--- src/rtl/emu_pkg.sv ---
// Shared definitions for the emulator register file and its debug/trace helpers.
//   NUM_REGS     registers in the file
//   REG_WIDTH    register data width
//   CAR_REG_IDX  index of the carry register
//   dump_state_t state encoding of the register dump reader
package emu_pkg;

    localparam int unsigned NUM_REGS    = 13;
    localparam int unsigned REG_WIDTH   = 8;
    localparam int unsigned CAR_REG_IDX = 12;

    typedef enum logic [1:0] {
        IDLE = 2'd0,
        READ = 2'd1,
        HOLD = 2'd2,
        FIN  = 2'd3
    } dump_state_t;

endpackage

--- src/rtl/reg_dump_reader.sv ---
// Register dump reader: on start, walks register addresses first..NUM_REGS-1 through
// a combinational read port and streams each (address, value) pair on a valid/ready port.
// Never writes registers.
// Ports:
//   clk        clock, all state on posedge
//   reset      asynchronous active-high reset
//   start      begin a dump (honoured only when idle)
//   abort      synchronous cancel of a dump in progress
//   rf_addr    register-file read address (registered pointer, driven in every state)
//   rf_data    combinational read data for rf_addr
//   out_valid  out_addr/out_data hold a word
//   out_ready  consumer accepts the word when out_valid && out_ready
//   out_addr   register index of the current word
//   out_data   register value of the current word
//   busy       high in every state except IDLE
//   done       one-cycle pulse after the last word is accepted
module reg_dump_reader #(
    parameter int unsigned NUM_REGS  = emu_pkg::NUM_REGS,
    parameter int unsigned REG_WIDTH = emu_pkg::REG_WIDTH,
    parameter bit          SKIP_R0   = 1'b1,
    localparam int unsigned ADDR_W   = $clog2(NUM_REGS)
) (
    input  logic                 clk,
    input  logic                 reset,
    input  logic                 start,
    input  logic                 abort,
    output logic [ADDR_W-1:0]    rf_addr,
    input  logic [REG_WIDTH-1:0] rf_data,
    output logic                 out_valid,
    input  logic                 out_ready,
    output logic [ADDR_W-1:0]    out_addr,
    output logic [REG_WIDTH-1:0] out_data,
    output logic                 busy,
    output logic                 done
);

    import emu_pkg::*;

    // r0 is hard zero, so it is normally not worth sending.
    localparam logic [ADDR_W-1:0] FIRST_ADDR = SKIP_R0 ? ADDR_W'(1) : ADDR_W'(0);
    localparam logic [ADDR_W-1:0] LAST_ADDR  = ADDR_W'(NUM_REGS - 1);

    dump_state_t          state_q, state_d;
    logic [ADDR_W-1:0]    ptr_q;
    logic [ADDR_W-1:0]    out_addr_q;
    logic [REG_WIDTH-1:0] out_data_q;
    logic                 handshake;
    logic                 last_word;

    assign handshake = out_valid && out_ready;
    assign last_word = (ptr_q == LAST_ADDR);

    // State register
    always_ff @(posedge clk or posedge reset) begin
        if (reset) begin
            state_q <= IDLE;
        end else begin
            state_q <= state_d;
        end
    end

    // Next-state logic; abort beats start and any simultaneous handshake.
    always_comb begin
        state_d = state_q;
        if (state_q != IDLE && abort) begin
            state_d = IDLE;
        end else begin
            unique case (state_q)
                IDLE: if (start && !abort) state_d = READ;
                READ: state_d = HOLD;
                HOLD: if (handshake) state_d = last_word ? FIN : READ;
                FIN:  state_d = IDLE;
                default: state_d = IDLE;
            endcase
        end
    end

    // Outputs decoded from state; a word is on offer exactly while in HOLD.
    always_comb begin
        out_valid = 1'b0;
        busy      = 1'b1;
        done      = 1'b0;
        unique case (state_q)
            IDLE: busy      = 1'b0;
            READ: ;
            HOLD: out_valid = 1'b1;
            FIN:  done      = 1'b1;
            default: busy   = 1'b0;
        endcase
    end

    // Address pointer and output word registers.
    always_ff @(posedge clk or posedge reset) begin
        if (reset) begin
            ptr_q      <= '0;
            out_addr_q <= '0;
            out_data_q <= '0;
        end else if (!abort) begin
            if (state_q == IDLE && start) begin
                ptr_q <= FIRST_ADDR;
            end
            if (state_q == READ) begin
                out_addr_q <= ptr_q;
                out_data_q <= rf_data;
            end
            // Pointer stops at the last register; it never wraps.
            if (state_q == HOLD && handshake && !last_word) begin
                ptr_q <= ptr_q + ADDR_W'(1);
            end
        end
    end

    assign rf_addr  = ptr_q;
    assign out_addr = out_addr_q;
    assign out_data = out_data_q;

endmodule

--- config.mk ---
export PLATFORM = ihp-sg13g2
export DESIGN_NAME = reg_dump_reader
export DESIGN_NICKNAME = d
export VERILOG_FILES = /design/src/rtl/emu_pkg.sv /design/src/rtl/reg_dump_reader.sv
export SDC_FILE = /design/constraint.sdc
export NUM_CORES = 1
export LEC_CHECK = 0
export BUFFER_PORTS_ARGS = -buffer_cell sg13g2_buf_4
export CELL_PAD_IN_SITES_DETAIL_PLACEMENT = 1
export CELL_PAD_IN_SITES_GLOBAL_PLACEMENT = 1
export CORE_AREA = 18 18 81 84
export DETAILED_ROUTE_END_ITERATION = 10
export DIE_AREA = 0 0 99 102
export GPL_TIMING_DRIVEN = 0
export PLACE_DENSITY = 0.84
export SETUP_SLACK_MARGIN = 0.1
export SYNTH_ARGS = -nofsm -noshare
export SYNTH_HDL_FRONTEND = slang
export SYNTH_SLANG_ARGS = --single-unit
--- constraint.sdc ---
create_clock -name clk -period 1.55 [get_ports clk]
set_input_delay 0.0775 -clock clk [delete_from_list [all_inputs] [get_ports clk]]
set_output_delay 0.0775 -clock clk [all_outputs]
set_load 0.005 [all_outputs]
==> impl_metrics.json, run 1 <==
{
  "cts_tree": "built",
  "grt_max_degree": 9,
  "max-vdd-ir-drop_uv": 1910,
  "start_util_pct": 35.9,
  "cp-start-kind": "register",
  "critPathCaptureType": "register",
  "crit_family": "buffers and inverters",
  "placementRows": 17,
  "final_common_cell": "buf_4",
  "p_leak_nw": 132,
  "tightest_slew_ps": 240,
  "seq_area_sq_um": 882,
  "cts_resized": 0,
  "fin_nets": 120,
  "place_hpwl_mm": 2.48,
  "route.metal3.wl_mm": 1.31,
  "gp_congestion": 0.492,
  "h-tree-depth": 2,
  "cap_violations": 0,
  "pre_cts_ws_ps": 432,
  "ioPinCount": 32,
  "clkLatencyLatePin_ps": 180,
  "finalCritPeriodShare_pct": 72.3,
  "slew_headroom_pct": 90.4,
  "rsz0062_at_grt": "no",
  "die_area_sq_mm": 0.0101,
  "ant_nets": 0,
  "wire_per_inst_microns": 27.8,
  "synth.distinct_cells": 17,
  "grt.total_usage_pct": 4.40,
  "critPathKind": "reg2reg",
  "place_area_sq_mm": 0.00191,
  "worstPathMaxFanout": 8,
  "slowest_stage": "buf_1",
  "synthTopCellsByArea": "dfrbpq_1 61%, mux2_1 16%, o21ai_1 4.4%, and2_1 2.5%, inv_1 1.9%",
  "taps": 0,
  "cts-root-buf": "buf_2",
  "drt_iter0_markers": 25,
  "wl_mm": 2.98,
  "overflow": 0,
  "area_growth_pct": 36.7,
  "drive_gt1_share_pct": 37.4,
  "min_period_ps": 1120,
  "slew_viol_final": 0,
  "port_buffers": 31,
  "cts_buffer_depth": 2,
  "antenna_found_initial": 0,
  "cts_setup_buffers": 0,
  "max_freq_mhz": 892,
  "drv_fanout": 0,
  "setup_ws_ps": 430,
  "setup_violations": 0,
  "syn-num-nets": 79,
  "drt_pre_antenna_iters": 2,
  "synth-seq-area-share_pct": 61.3,
  "worst_path_largest_cell_delay_ps": 220,
  "status": "finished clean",
  "crit_required_ps": 1620,
  "netlist.area_leader.share_pct": 61.3,
  "synthCells": 66,
  "yosysTopAreaCell": "dfrbpq_1",
  "worstPathArrival_ps": 1190,
  "crit_buf_inv": 2,
  "cts_buffers": 5,
  "hp-class": "in2reg",
  "avgSynthCellArea_sq_um": 21.8,
  "multi_input_area_sq_um": 515,
  "core_sq_mm": 0.00401,
  "diodes": 0,
  "yosysWarnings": 1,
  "wl_metal2_mm": 1.67,
  "via_per_inst": 5.64,
  "fin_area_sq_mm": 0.00197,
  "final_cell_mix": "32 x buf_4, 18 x dfrbpq_1, 13 x mux2_1",
  "clkTransAtPathRegs_ps": 50,
  "syn_area_sq_mm": 0.00144,
  "grt_pass1_vias": 634,
  "vias": 604,
  "wl_metal4_microns": 0,
  "finalPower_mw": 1.16,
  "finClkSkew_ps": 1.57,
  "die_w_microns": 99,
  "fillCellCount": 266,
  "cts_num_sinks": 18,
  "ys_ff_latch": 18,
  "timing.hold.ws_ps": 44.9,
  "die_y_microns": 102,
  "power.density_mw_per_mm2": 591,
  "cts_hold_buf": 0,
  "crit_chain": "nand2b_1 -> nor2_2 -> buf_4 -> buf_1 -> mux2_1",
  "setup_tns_ps": 0,
  "finalHoldViolations": 0,
  "grt_pass1_wl_mm": 4.54,
  "drc": 0
}
==> state kept, by name, summed over array words and instances, names as in the netlist <==
register / count
rf_addr: 4
out_addr: 4
out_data: 8
state_q: 2
==> power breakdown <==
part           total (mW)  switching (mW)  internal, mW
registers           0.776          0.0376         0.738
clock network       0.167          0.0992        0.0679
logic               0.219          0.0668         0.152
==> metrics by stage <==
stage	util (%)	std cells
2_1_floorplan	-	66
3_3_place_gp	47.1	97
3_5_place_dp	47.6	100
4_1_cts	49.0	107
5_1_grt	49.0	107
6_report	49.0	107
==> final cells by class <==
| cell class | instances | share of cell area [%] |
|---|---|---|
| flip-flops and latches | 18 | 44.8 |
| multi-input cells | 42 | 26.2 |
| repair buffers | 34 | 24.0 |
| clock buffers | 5 | 2.31 |
| inverters | 5 | 1.38 |
| plain buffers | 1 | 0.738 |
| clock inverters | 2 | 0.554 |
==> cell usage after synthesis <==
master and count:
nor4_2 1, dfrbpq_1 18, nand3_1 2, a21oi_1 2, nand2_1 2, nor2_2 1, inv_1 5, nand2b_1 2
or2_1 1, nor3_1 3, mux2_1 13, or2_2 1, o21ai_1 7, buf_4 1, nand3b_1 1, nor2b_1 2
and2_1 4
==> worst paths after layout <==
kind	from	endpoint	slack, ps	cells past startpoint
min in group asynchronous	reset	rf_addr[3]	170	2
worst min register to register	out_addr[3]	out_addr[3]	330	1
max in group asynchronous	reset	rf_addr[1]	830	4
worst max register to register	state_q[1]	out_data[0]	430	5
worst min-delay path	abort	state_q[1]	40	2
worst max-delay path	state_q[1]	out_data[0]	430	5
==> layer usage <==
metal | share of wire, % | GRT usage (%) | up-vias
Metal5 | 0 | 0 | -
Metal4 | 0 | 0 | 0
Metal3 | 44 | 6.91 | 0
Metal2 | 56 | 11.1 | 282
Metal1 | - | - | 322
==> kinds of logic after synthesis <==
kind of cell	after synthesis	share of synthesized area [%]
AND/OR/NAND/NOR	20	13.7
flip-flops	18	61.3
multiplexers	13	16.4
AO/OA/AOI/OAI	9	5.67
buffers and inverters	6	2.90
No activity file was read; power rests on OpenSTA's default activity.
==> inputs of run 2 (changes only) <==
Settings changed: CORE_AREA 18 18 81 84 to default, CORE_UTILIZATION from default to 35, DIE_AREA 0 0 99 102 to default, PLACE_DENSITY 0.84 to 0.83.
Clock period 1.55 ns to 1 ns, I/O delays scaled along.
==> run 2 against run 1 <==
  * Count of clock-buffer cells in the layout is the same
  * Hold slack lost 16 ps
  * Via count grew 1.7%
  * Sequential power grew 55%
  * Fmax grew 21%
  * Core utilization grew 3.8 points
  * Non-clock buffer count grew 7
  * Wire length shrank 2.2%
  * Sequential share of layout area shrank 1.3 points
  * Final cell count grew 6.5%
  * Clock power grew 54%
  * Largest cell class unchanged
==> impl_metrics.json, run 2 (synthesis results as in run 1) <==
{
  "final_cell_mix": "32 x buf_4, 14 x dfrbpq_1, 13 x mux2_1",
  "largest_reg_flops": 8,
  "max_freq_mhz": 1080,
  "vias": 614,
  "gp_congestion": 0.459,
  "wl_metal4_microns": 16,
  "grtUsagemetal2_pct": 11.7,
  "antenna_found_initial": 0,
  "rsz0062_at_grt": "yes",
  "power.density_mw_per_mm2": 887,
  "tightest_slew_ps": 217,
  "cts_tree": "built",
  "reg2reg_depth": 5,
  "drc": 0,
  "critPathCaptureType": "register",
  "whs_endpoint": "state_q[1]",
  "worstPathMaxFanout": 5,
  "finalCritPeriodShare_pct": 92.4,
  "die_area_sq_mm": 0.00982,
  "start_util_pct": 37.3,
  "slew_viol_final": 0,
  "placementRows": 16,
  "max-vdd-ir-drop_uv": 1840,
  "drt_pre_antenna_iters": 4,
  "cts_num_sinks": 18,
  "taps": 0,
  "cap_violations": 0,
  "slew_headroom_pct": 91.3,
  "grt_max_degree": 9,
  "r2r_start": "state_q[0]",
  "drt_iter0_markers": 30,
  "place_area_sq_mm": 0.00191,
  "min_period_ps": 924,
  "status": "finished clean",
  "r2r_end": "rf_addr[2]",
  "crit_required_ps": 1080,
  "setup_violations": 0,
  "core_sq_mm": 0.00386,
  "cts-root-buf": "buf_2",
  "cts_buffers": 5,
  "die_w_microns": 99.1,
  "metal4_usage_pct": 0,
  "finalHoldViolations": 0,
  "ioPinCount": 32,
  "area_growth_pct": 41.9,
  "cts_buffer_depth": 2,
  "finalPower_mw": 1.81,
  "r2r_slack_ps": 80,
  "via_per_inst": 5.39,
  "diodes": 0,
  "clkLatencyLatePin_ps": 190,
  "grt_pass1_wl_mm": 4.41,
  "setup_tns_ps": 0,
  "ant_nets": 0,
  "wl_mm": 2.91,
  "h-tree-depth": 2,
  "fin_area_sq_mm": 0.00204,
  "route.metal3.wl_mm": 1.33,
  "critPathKind": "reg2reg",
  "cts_hold_buf": 0,
  "clkTransAtPathRegs_ps": 60,
  "drive_gt1_share_pct": 39.5,
  "grt.total_usage_pct": 4.44,
  "grt.busiest_layer": "Metal2",
  "min_from": "abort",
  "place_hpwl_mm": 2.26,
  "hp-class": "in2reg",
  "drv_fanout": 0,
  "port_buffers": 31,
  "holdPathStages": 2,
  "p_leak_nw": 118,
  "final_common_cell": "buf_4",
  "wire_per_inst_microns": 25.6,
  "cp-start-kind": "register",
  "finClkSkew_ps": 4.01,
  "dp_cells": 100,
  "instances_no_fill": 114,
  "fin_nets": 127,
  "use_metal3_pct": 6.67,
  "die_y_microns": 99.1,
  "grt_pass1_vias": 622,
  "wl_metal2_mm": 1.57,
  "overflow": 0,
  "worstPathArrival_ps": 1000
}
## run 2: cell count changes in the layout (fill, tap and decap cells not counted), sizes merged
cell and delta:
buf +7
## run 2: report_power, final
| group | switching (mW) | total [mW] | internal, mW |
|---|---|---|---|
| combinational | 0.104 | 0.349 | 0.245 |
| clock | 0.153 | 0.258 | 0.105 |
| sequential | 0.0575 | 1.20 | 1.15 |
| total | 0.315 | 1.81 | 1.50 |
## run 2: routing by layer
metal	part of all wire (%)	vias to the layer above
Metal4	0.55	0
Metal5	0	-
Metal1	-	338
Metal2	54	274
Metal3	46	2
## run 2: metrics by stage
| stage | setup WS, ps | util (%) | hold slack (ps) |
|---|---|---|---|
| floorplan | 186 | - | 103 |
| global placement | 96.9 | 48.9 | 210 |
| detailed placement | -82.6 | 49.5 | 213 |
| CTS | 104 | 51.8 | 15.6 |
| global route | 8.42 | 52.9 | 13.2 |
| finish | 76.2 | 52.9 | 29.3 |
## run 2: final cells by class
type / count / area (sq um)
buffer: 1 / 14.5
clock buffer: 5 / 45.4
fill: 250 / 1820
multi-input combinational: 42 / 515
clock inverter: 2 / 10.9
sequential: 18 / 889
inverter: 5 / 27.2
timing repair buffer: 41 / 539
## run 2: repair_timing
item / 4_1_cts / 5_1_grt
pin swaps: 2 / 3
setup endpoints to repair: 9 / 12
resized for setup: 5 / 2
setup buffers: 2 / 5
## run 2: worst max-delay path: stages (launching register included)
cell      delay (ps)
dfrbpq_2         210
nand3b_1         120
or2_1            160
o21ai_1          170
buf_1            110
o21ai_1           50
## run 2: how the worst max path moves through the flow
stage	start	to	slack, ps	cells after the start
2_1_floorplan	state_q[0]	rf_addr[0]	190	4
3_3_place_gp	state_q[0]	rf_addr[0]	100	4
3_5_place_dp	state_q[1]	out_data[1]	-80	5
4_1_cts	state_q[0]	rf_addr[0]	100	4
5_1_grt	state_q[0]	rf_addr[2]	8	5
6_report	state_q[0]	rf_addr[2]	80	5
